### src/rtl/fwd_hazard_unit.sv
// Forwarding-select and load-use hazard unit. It tracks destination tags from EX
// through DEPTH post-EX stages, inserts load-use bubbles and counts stall cycles.
module fwd_hazard_unit #(
    parameter int NUM_SRC  = 2,
    parameter int ADDR_W   = 5,
    parameter int ZERO_REG = 31,
    parameter int DEPTH    = 2,
    parameter int CNT_W    = 16,
    localparam int SEL_W   = $clog2(DEPTH + 1)
) (
    input  logic                        clk,
    input  logic                        reset_n,
    input  logic                        hold,
    input  logic                        flush_ex,
    input  logic [ADDR_W-1:0]           id_rd,
    input  logic                        id_regwrite,
    input  logic                        id_is_load,
    input  logic [NUM_SRC*ADDR_W-1:0]   id_src,
    input  logic [NUM_SRC-1:0]          id_src_used,
    input  logic [NUM_SRC*ADDR_W-1:0]   ex_src,
    output logic [NUM_SRC*SEL_W-1:0]    ex_fwd_sel,
    output logic                        stall,
    output logic [CNT_W-1:0]            stall_cnt,
    input  logic                        stat_clr
);

    typedef struct packed {
        logic              valid;
        logic              regwrite;
        logic              is_load;
        logic [ADDR_W-1:0] rd;
    } tag_t;

    localparam logic [CNT_W-1:0] CNT_MAX = {CNT_W{1'b1}};

    tag_t             ex_q, ex_d;
    tag_t [DEPTH:1]   stg_q, stg_d;
    logic [CNT_W-1:0] cnt_q, cnt_d;
    logic             stall_s;
    logic [NUM_SRC*SEL_W-1:0] fwd_sel_s;

    function automatic logic is_writer(input tag_t t);
        return t.valid & t.regwrite & (t.rd != ADDR_W'(ZERO_REG));
    endfunction

    // Forwarding select: scan oldest to youngest so the youngest matching writer wins.
    always_comb begin
        logic [SEL_W-1:0] sel_v;
        fwd_sel_s = '0;
        sel_v     = '0;
        for (int i = 0; i < NUM_SRC; i++) begin
            sel_v = '0;
            for (int k = DEPTH; k >= 1; k--) begin
                if (is_writer(stg_q[k]) && (stg_q[k].rd == ex_src[i*ADDR_W +: ADDR_W])) begin
                    sel_v = SEL_W'(k);
                end else begin
                    sel_v = sel_v;
                end
            end
            fwd_sel_s[i*SEL_W +: SEL_W] = sel_v;
        end
    end

    // Load-use detection between the load in EX and the reader in ID; a flush squashes the reader.
    always_comb begin
        logic hit_v;
        hit_v = 1'b0;
        for (int i = 0; i < NUM_SRC; i++) begin
            if (id_src_used[i] && (id_src[i*ADDR_W +: ADDR_W] == ex_q.rd)) begin
                hit_v = 1'b1;
            end else begin
                hit_v = hit_v;
            end
        end
        if (flush_ex) begin
            stall_s = 1'b0;
        end else begin
            stall_s = is_writer(ex_q) & ex_q.is_load & hit_v;
        end
    end

    // Next state: shift the tag pipe, load EX or a bubble, update the saturating counter.
    always_comb begin
        ex_d  = ex_q;
        stg_d = stg_q;
        cnt_d = cnt_q;
        if (!hold) begin
            stg_d[1] = ex_q;
            for (int k = 2; k <= DEPTH; k++) begin
                stg_d[k] = stg_q[k-1];
            end
            if (flush_ex || stall_s) begin
                ex_d = '0;
            end else begin
                ex_d.valid    = 1'b1;
                ex_d.regwrite = id_regwrite;
                ex_d.is_load  = id_is_load;
                ex_d.rd       = id_rd;
            end
            if (stat_clr) begin
                cnt_d = '0;
            end else if (stall_s && (cnt_q != CNT_MAX)) begin
                cnt_d = cnt_q + CNT_W'(1);
            end else begin
                cnt_d = cnt_q;
            end
        end else begin
            ex_d  = ex_q;
            stg_d = stg_q;
            cnt_d = cnt_q;
        end
    end

    // State registers.
    always_ff @(posedge clk or negedge reset_n) begin
        if (!reset_n) begin
            ex_q  <= '0;
            stg_q <= '0;
            cnt_q <= '0;
        end else begin
            ex_q  <= ex_d;
            stg_q <= stg_d;
            cnt_q <= cnt_d;
        end
    end

    assign ex_fwd_sel = fwd_sel_s;
    assign stall      = stall_s;
    assign stall_cnt  = cnt_q;

endmodule

### config.mk
export PLATFORM = ihp-sg13g2
export DESIGN_NAME = fwd_hazard_unit
export DESIGN_NICKNAME = d
export VERILOG_FILES = /design/src/rtl/fwd_hazard_unit.sv
export SDC_FILE = /design/constraint.sdc
export NUM_CORES = 1
export LEC_CHECK = 0
export ABC_AREA = 1
export BUFFER_PORTS_ARGS = -buffer_cell sg13g2_buf_4
export CAP_MARGIN = 40
export CORE_MARGIN = 20
export CORE_UTILIZATION = 45
export CTS_CLUSTER_SIZE = 4
export DETAILED_ROUTE_END_ITERATION = 10
export PLACE_DENSITY = 0.74
export SLEW_MARGIN = 10
export SYNTH_ARGS = -nofsm -noshare
export SYNTH_HDL_FRONTEND = slang
export SYNTH_SLANG_ARGS = --single-unit
export TNS_END_PERCENT = 1
### constraint.sdc
create_clock -name clk -period 2.5 [get_ports clk]
set_input_delay 0 -clock clk [delete_from_list [all_inputs] [get_ports clk]]
set_output_delay 0 -clock clk [all_outputs]
set_load 0.02 [all_outputs]
==> metrics.txt, run 1 <==
status=complete, no violations; Initial Util=47.3%; Worst EP required=2600 ps; Max VDD drop=3220 uV; vias in the first global route=2027; Sink Count=38; worst hold path stage count=6; DR pass1 iterations=4; Syn Nets=307; CP Class=reg -> reg; final wirelength=7860 um; YS warnings=1; initial antenna violation count=0; Filler Cell Count=471; Synth area leaders=dfrbpq_1, nand2_2, nand2_1; total number of vias=1973; commonest non-fill, non-tap cell in the layout=buf_4; Leakage=244 nW; CTS H-Tree Depth=3; vias per cell=5.54; min Tclk post-route=2050 ps; share of layout cells above drive strength 1=25.0%; syn avg cell area=14.8 um2; clk_skew=6.02 ps; wire per inst=22.1 um; CP startpoint kind=flop; Critical Path Sink Type=flop; Yosys reg bits=38; Reg area=1860 um2; Critical Path AT=2150 ps; grt ovf=0; clk root buf=buf_4; Final period util=82.2%; Synth area leader=dfrbpq_1; HP Class=in -> reg; total core area=8580 um2; Final HPWL DP=6620 um; CTS tree=done; diode count=0; area grow syn2layout=27.4%; Slew headroom=89.0%; f_max=0.487 GHz; maxcap violations=0; Tapcells=0; # Post-CTS Setup Buffers=0; register area share after synthesis=45.9%; Placer Congestion=0.506; port bufs=54; die height=135 um; top cell type's share of synthesized area=45.9%; # IOs=55; DRC violations left=0; Die X=135 um; Final TNS setup=0 ps; count of pins over their slew limit=0; final layout net count=390; max-fanout violation count=0; post-cts hold buffer count=8; die area=18200 um2; R2R cell count=13; Slew @ Worst Pin=275 ps; cell count after synthesis=273; Max clock buf depth=2; global-route wire length before repair=12700 um; CTS clk-pin slew, worst paths=40 ps; DRT iter0 DRCs=141; final setup vio count=0; gr usage total=6.32%; post-synth cell types=23; Pwr Density=265 nW/um2; Post-CTS Resized=0; Netlist Area Pre-Place=4050 um2; CTS buffer count=9; Overall Power=1.37 mW; Std-Cell Rows=24; largest net degree at the start of global routing=9; most frequent cells in the layout=buf_4, dfrbpq_1, nand2_1, inv_1, nand3_1; DRT antenna net count=0; later-pin clock latency in the skew report=220 ps; RSZ-0062 raised after global routing=no; multi-input logic area=1950 um2; Final Hold Fails=0; critical path peak fanout=7
[cells in the mapped netlist]
| master | instances |
|---|---|
| nor3_2 | 3 |
| buf_8 | 1 |
| nand2_2 | 23 |
| mux2_1 | 4 |
| nand2_1 | 32 |
| xnor2_1 | 14 |
| buf_1 | 7 |
| and4_1 | 1 |
| nand3b_1 | 1 |
| nor2_1 | 23 |
| a22oi_1 | 1 |
| a21oi_1 | 2 |
| nand4_1 | 5 |
| a221oi_1 | 1 |
| buf_2 | 1 |
| xor2_1 | 10 |
| nand2b_1 | 8 |
| nand3_1 | 25 |
| nor4_1 | 4 |
| o21ai_1 | 21 |
| nor3_1 | 19 |
| dfrbpq_1 | 38 |
| inv_1 | 29 |
[layout make-up]
| class | instances | share of cell area, % |
|---|---|---|
| clock inverter | 2 | 0.211 |
| sequential | 38 | 36.1 |
| timing repair buffer | 81 | 20.4 |
| multi-input combinational | 197 | 37.8 |
| inverter | 29 | 3.06 |
| clock buffer | 9 | 2.53 |
[worst paths after layout]
check,from,end,slack [ps]
worst max-delay path,stall_cnt[0],stall_cnt[7],450
worst min-delay path,stat_clr,stall_cnt[15],80
worst max register to register,stall_cnt[0],stall_cnt[7],450
worst min register to register,stg_q[7],stg_q[7],300
max in group asynchronous,reset_n,ex_q[3],1510
min in group asynchronous,reset_n,stall_cnt[9],350
[worst max-delay path, cell delays in order, from the launching register on]
cell	delay, ps
dfrbpq_1	240
nand2_2	90
nor3_2	130
nand4_1	210
nor3_2	160
nand4_1	250
nor3_2	150
nand3_1	120
nand2_1	60
nand2_2	100
nand2_2	80
buf_1	210
nand2_2	90
nand2_2	40
[where the power goes]
part           switching, mW  internal (mW)
Combinational         0.0868         0.0972
Clock                  0.127          0.134
Sequential            0.0352          0.885
Total                  0.249           1.12
[per-layer routing]
layer	part of all wire, %	GRT usage, %	wire (um)
Metal5	0	0	0
Metal2	57	17.2	4440
Metal4	2.2	0	175
Metal3	41	9.09	3240
[cell families (layout without fill, tap and decap cells)]
kind of cell,Yosys count,after routing,synth area share (%)
muxes,4,4,1.79
and+or+nand+nor,144,144,32.0
AOI/OAI and AO/OA,25,25,5.77
DFF,38,38,45.9
xor gates and xnor gates,24,24,8.59
buffers and inverters,38,121,5.95
[state kept, by name, indices dropped and copies added, names as in the netlist]
name       flops
stall_cnt     16
stg_q         14
ex_q           8
[per-stage QoR]
| step | cells | worst slack [ps] | util [%] | area (um2) | hold slack [ps] |
|---|---|---|---|---|---|
| floorplan | 273 | 768 | - | 4050 | 97.0 |
| global placement | 337 | 555 | 57.0 | 4890 | 165 |
| detailed placement | 337 | 450 | 57.0 | 4890 | 169 |
| CTS | 356 | 445 | 60.2 | 5160 | 73.3 |
| global route | 356 | 201 | 60.2 | 5160 | 93.2 |
| finish | 356 | 445 | 60.2 | 5160 | 83.8 |
(Power assumes the default switching activity.)
==> inputs of run 2 (changes only) <==
clock period = 1.9 ns   (was 2.5 ns; I/O delays follow)
==> run 2 against run 1 <==
Compared with the run above: non-clock buffer count rose by 9; via count rose by 3.7%; clock power rose by 35%; setup slack got worse by 330 ps; wire length rose by 3.9%; global-route usage rose by 0.097 points; design area rose by 1.9%; clock-buffer cell count did not move; sequential power rose by 32%; register-to-register slack got worse by 330 ps; critical endpoint unchanged; largest cell class unchanged; highest routed layer unchanged.
==> metrics.txt, run 2 (same netlist as run 1, synthesis figures left out) <==
Overall Power=1.81 mW (+33%); worst path bufs/invs=1 (unchanged); Final TNS setup=0 ps (unchanged); Max clock buf depth=2 (unchanged); DRT antenna net count=0 (unchanged); Initial Util=47.3% (unchanged); count of pins over their slew limit=0 (unchanged); f_max=0.560 GHz (+15%); CTS clk-pin slew, worst paths=40 ps (about the same); Slew headroom=87.9% (-1.1 points); CTS H-Tree Depth=3 (unchanged); clk_skew=5.96 ps (-0.0550 ps); vias in the first global route=2091 (+3.2%); later-pin clock latency in the skew report=230 ps (about the same); # IOs=55 (unchanged); Max VDD drop=2360 uV (-27%); Final HPWL DP=6520 um (-1.5%); Final period util=94.0% (+12 points); most frequent cells in the layout=buf_4, dfrbpq_1, nand2_1, inv_1, nand3_1; global-route wire length before repair=12900 um (+1.5%); Leakage=243 nW (-0.41%); CP Class=reg -> reg; commonest non-fill, non-tap cell in the layout=buf_4; Worst EP required=2020 ps (-580 ps); total core area=8580 um2 (unchanged); die height=135 um (unchanged); CTS buffer count=9 (unchanged); area grow syn2layout=29.9%; status=complete, no violations; worst hold path stage count=4 (-2); wl on Metal2=4640 um (+4.3%); Final Hold Fails=0 (unchanged); min Tclk post-route=1790 ps (-268 ps); WL Metal3=3280 um (+1.3%); dpl ws=41.7 ps (-409 ps); diode count=0 (unchanged); Tapcells=0 (unchanged); largest net degree at the start of global routing=9 (unchanged); Placer Congestion=0.509 (+0.55%); Worst path max stage delay=220 ps (-30 ps); final layout net count=399 (+2.3%); CTS tree=done; Critical Path Sink Type=flop; Sink Count=38 (unchanged); DRC violations left=0 (unchanged); grt ovf=0 (unchanged); DRT iter0 DRCs=84 (-40%); Std-Cell Rows=24 (unchanged); final setup vio count=0 (unchanged); initial antenna violation count=0 (unchanged); final wirelength=8170 um (+3.9%); die area=18200 um2 (unchanged); vias per cell=5.61 (+1.1%); Die X=135 um (unchanged); critical path cell sequence=nand2_2, nor3_2, nand4_1, nor3_2, nand4_1, nor3_2, nand3_1, nand2_1, nand2_2, nand2_2, buf_2, nand2_2, nand2_2; Crit. path cell count=13 (unchanged); Largest register FFs=16 (unchanged); max-fanout violation count=0 (unchanged); crit path max-delay cell type=dfrbpq_2; clk root buf=buf_4; worst setup margin=113 ps (-332 ps); CP most frequent cell=nand2_2; Metal4 routed WL=250 um (+43%); Top delay family on crit path=simple AND/OR/NAND/NOR gates; DR pass1 iterations=4 (unchanged); Critical Path AT=1900 ps (-250 ps); share of layout cells above drive strength 1=26.0% (+1.0 points); top sig layer=Metal4; critical path peak fanout=5 (-2); R2R cell count=13 (unchanged); port bufs=54 (unchanged); CP startpoint kind=flop; Pwr Density=345 nW/um2 (+30%); gr usage total=6.42% (+0.097 points); maxcap violations=0 (unchanged); wire per inst=22.4 um (+1.4%); Util after Layout=61.4% (+1.2 points); total number of vias=2046 (+3.7%); HP Class=in -> reg; Slew @ Worst Pin=303 ps (+28.5 ps)
-- run 2: cell type report --
type	count	area [um2]
clock buffers	9	131
clock inverters	2	10.9
fillers	458	3310
inverters	29	158
multi-input cells	197	1950
flip-flops and latches	38	1870
repair buffers	90	1150
-- run 2: through the flow --
stage,hold WS (ps),cells,cell area [um2]
global placement,166,336,4900
global route,21.5,365,5260
finish,24.4,365,5260
floorplan,97.0,273,4050
detailed placement,170,336,4900
CTS,13.7,356,5190
-- run 2: worst register-to-register path, stage by stage (launching register included) --
cell      delay (ps)
dfrbpq_2         220
nand2_2           80
nor3_2           140
nand4_1          190
nor3_2           170
nand4_1          170
nor3_2           140
nand3_1          130
nand2_1           80
nand2_2           80
nand2_2           80
buf_2            120
nand2_2           60
nand2_2           30
-- run 2: routing by layer --
| layer | GRT usage, % | up-vias |
|---|---|---|
| Metal5 | 0 | - |
| Metal2 | 17.6 | 900 |
| Metal1 | - | 1108 |
| Metal3 | 9.15 | 38 |
| Metal4 | 0 | 0 |
-- run 2: timing repair --
action                                 in CTS  in global routing
setup buffers                               0                  9
setup endpoints to repair                   0                 16
endpoints found under the hold margin      13                  0
resized for setup                           0                  3
hold buffers                                9                  0
-- run 2: final timing paths --
| check | start | endpoint | slack [ps] |
|---|---|---|---|
| max | stall_cnt[0] | stall_cnt[7] | 110 |
| max in group asynchronous | reset_n | stg_q[9] | 1090 |
| min | stat_clr | stall_cnt[12] | 20 |
| max reg2reg | stall_cnt[0] | stall_cnt[7] | 110 |
| min reg2reg | ex_q[5] | ex_q[5] | 300 |
| min in group asynchronous | reset_n | stall_cnt[5] | 340 |
-- run 2: where the power goes --
part	internal [mW]	switching, mW
registers	1.17	0.0475
logic	0.132	0.116
clock network	0.176	0.177
total	1.47	0.340
==> inputs of run 3 (changes only) <==
clock period = 2.2 ns   (was 1.9 ns; I/O delays follow)
==> run 3 against run 2 <==
Compared with the run above: register-to-register slack better by 140 ps; sequential cell count stayed put; clock-buffer cell count did not move; sequential power shrank 13%; clock power is 13% lower; design area shrank 1.5%; core utilization shrank 0.93 points; combinational power shrank 15%; setup slack improved by 140 ps.
==> metrics.txt, run 3 (same netlist as run 1, synthesis figures left out) <==
status=complete, no violations; Std-Cell Rows=24 (unchanged); clk_skew=6.60 ps (+0.642 ps); count of pins over their slew limit=0 (unchanged); die height=135 um (unchanged); final instance area=5180 um2 (-1.5%); initial antenna violation count=0 (unchanged); global-route wire length before repair=13300 um (+3.1%); critical path peak fanout=8 (+3); CTS H-Tree Depth=3 (unchanged); Largest register FFs=16 (unchanged); port bufs=54 (unchanged); CP most frequent cell=nand2_2; CP startpoint kind=flop; Final period util=88.3% (-5.7 points); later-pin clock latency in the skew report=230 ps (about the same); wire per inst=23.1 um (+3.0%); area grow syn2layout=27.9%; P_sw=0.295 mW (-13%); Top delay family on crit path=simple AND/OR/NAND/NOR gates; Final TNS setup=0 ps (unchanged); f_max=0.515 GHz (-8.0%); Final Hold Fails=0 (unchanged); internal power=1.27 mW (-14%); most frequent cells in the layout=buf_4, dfrbpq_1, nand2_1, inv_1, nand3_1; vias in the first global route=2062 (-1.4%); Slew headroom=88.2% (+0.30 points); DRT antenna net count=0 (unchanged); maxcap violations=0 (unchanged); Pwr Density=302 nW/um2 (-12%); RSZ-0062 raised after global routing=no; Worst EP required=2310 ps (+290 ps); clk root buf=buf_4; Die X=135 um (unchanged); diode count=0 (unchanged); Critical Path Sink Type=flop; crit path max-delay cell type=nand4_1; Tapcells=0 (unchanged); final setup vio count=0 (unchanged); final wirelength=8230 um (+0.77%); CP Class=reg -> reg; Max VDD drop=1820 uV (-23%); DRT iter0 DRCs=151 (+80%); final layout net count=391 (-2.0%); # IOs=55 (unchanged); Max clock buf depth=2 (unchanged); CTS tree=done; DRC violations left=0 (unchanged); Metal4 routed WL=140 um (-44%); CTS buffer count=9 (unchanged); grt ovf=0 (unchanged); share of layout cells above drive strength 1=25.5% (-0.54 points); critical path cell sequence=nand2_2, nor3_2, nand4_1, nor3_2, nand4_1, nor3_2, nand3_1, nand2_1, nand2_2, nand2_2, buf_2, nand2_2, nand2_2; DR pass1 iterations=4 (unchanged); die area=18200 um2 (unchanged); Slew @ Worst Pin=296 ps (-7.62 ps); total number of vias=2035 (-0.54%); largest net degree at the start of global routing=9 (unchanged); CTS clk-pin slew, worst paths=40 ps (about the same); combinational power share=13.4% (-0.2 points); Leakage=243 nW (+0.14%); gr usage total=6.62% (+0.20 points); vias per cell=5.70 (+1.7%); HP Class=in -> reg; commonest non-fill, non-tap cell in the layout=buf_4; WL Metal3=3550 um (+8.2%); Placer Congestion=0.514 (+0.88%); Switching Fraction=18.9% (+0.12 points); worst path bufs/invs=1 (unchanged); Worst path max stage delay=250 ps (+30 ps); Critical Path AT=2050 ps (+150 ps); min Tclk post-route=1940 ps (+156 ps); wl on Metal2=4540 um (-2.1%); Final HPWL DP=6640 um (+1.9%); max-fanout violation count=0 (unchanged); sequential share of power=66.9% (about the same); DP Area=4880 um2 (-0.52%); Sink Count=38 (unchanged); total core area=8580 um2 (unchanged); Initial Util=47.3% (unchanged); clock power share=19.6% (about the same)
==> run 3: changes by cell type in the layout (fill, tap and decap cells not counted), sizes merged <==
cell / before / now
buf: 90 / 82
==> run 3: power groups by stage <==
stage               registers (mW)  clock network, mW  logic [mW]
floorplan                     1.06                  0       0.102
global placement              1.06                  0       0.197
detailed placement            1.06                  0       0.200
CTS                           1.05              0.312       0.212
global route                  1.05              0.340       0.232
finish                        1.05              0.307       0.210
==> run 3: what timing repair did <==
item	4_1_cts	5_1_grt
setup endpoints to repair	0	15
setup buffers	0	2
gates resized for setup	0	2
hold endpoints to repair	11	0
hold buffers	9	0
==> run 3: worst min-delay path, stage by stage <==
cell and delay, ps:
buf_4 70, inv_1 40, nand2_1 40, nor2_1 40
nand3_1 40, nand2_1 40
==> run 3: per-stage QoR <==
stage / instances / power [mW] / worst slack, ps / hold WS [ps] / util [%]
final: 357 / 1.56 / 257 / 65.3 / 60.4
after global routing: 357 / 1.62 / 30.3 / 61.4 / 60.4
after CTS: 355 / 1.57 / 147 / 59.4 / 60.2
after detailed placement: 335 / 1.26 / 172 / 170 / 56.9
after global placement: 335 / 1.25 / 320 / 166 / 56.9
after floorplan: 273 / 1.16 / 468 / 97.0 / -
==> run 3: area by class of cell <==
cell class              instances  area (um2)
clock buffers                   9         131
clock inverters                 2        10.9
fillers                       475        3390
inverters                      29         158
multi-input cells             197        1950
flip-flops and latches         38        1860
repair buffers                 82        1070
==> run 3: routing by layer <==
| layer | up-vias | part of all wire (%) | global-route usage (%) |
|---|---|---|---|
| Metal5 | - | 0 | 0 |
| Metal2 | 903 | 55 | 17.9 |
| Metal4 | 0 | 1.7 | 0 |
| Metal1 | 1095 | - | - |
| Metal3 | 37 | 43 | 9.62 |
==> run 3: path summary, 6_finish.rpt <==
kind,end,slack [ps],start,depth (start not counted)
max in group asynchronous,stg_q[9],1350,reset_n,4
worst max-delay path,stall_cnt[8],260,stall_cnt[0],13
min in group asynchronous,stall_cnt[1],350,reset_n,2
worst max register to register,stall_cnt[8],260,stall_cnt[0],13
worst min register to register,ex_q[5],290,ex_q[5],2
worst min-delay path,stall_cnt[15],70,stat_clr,6
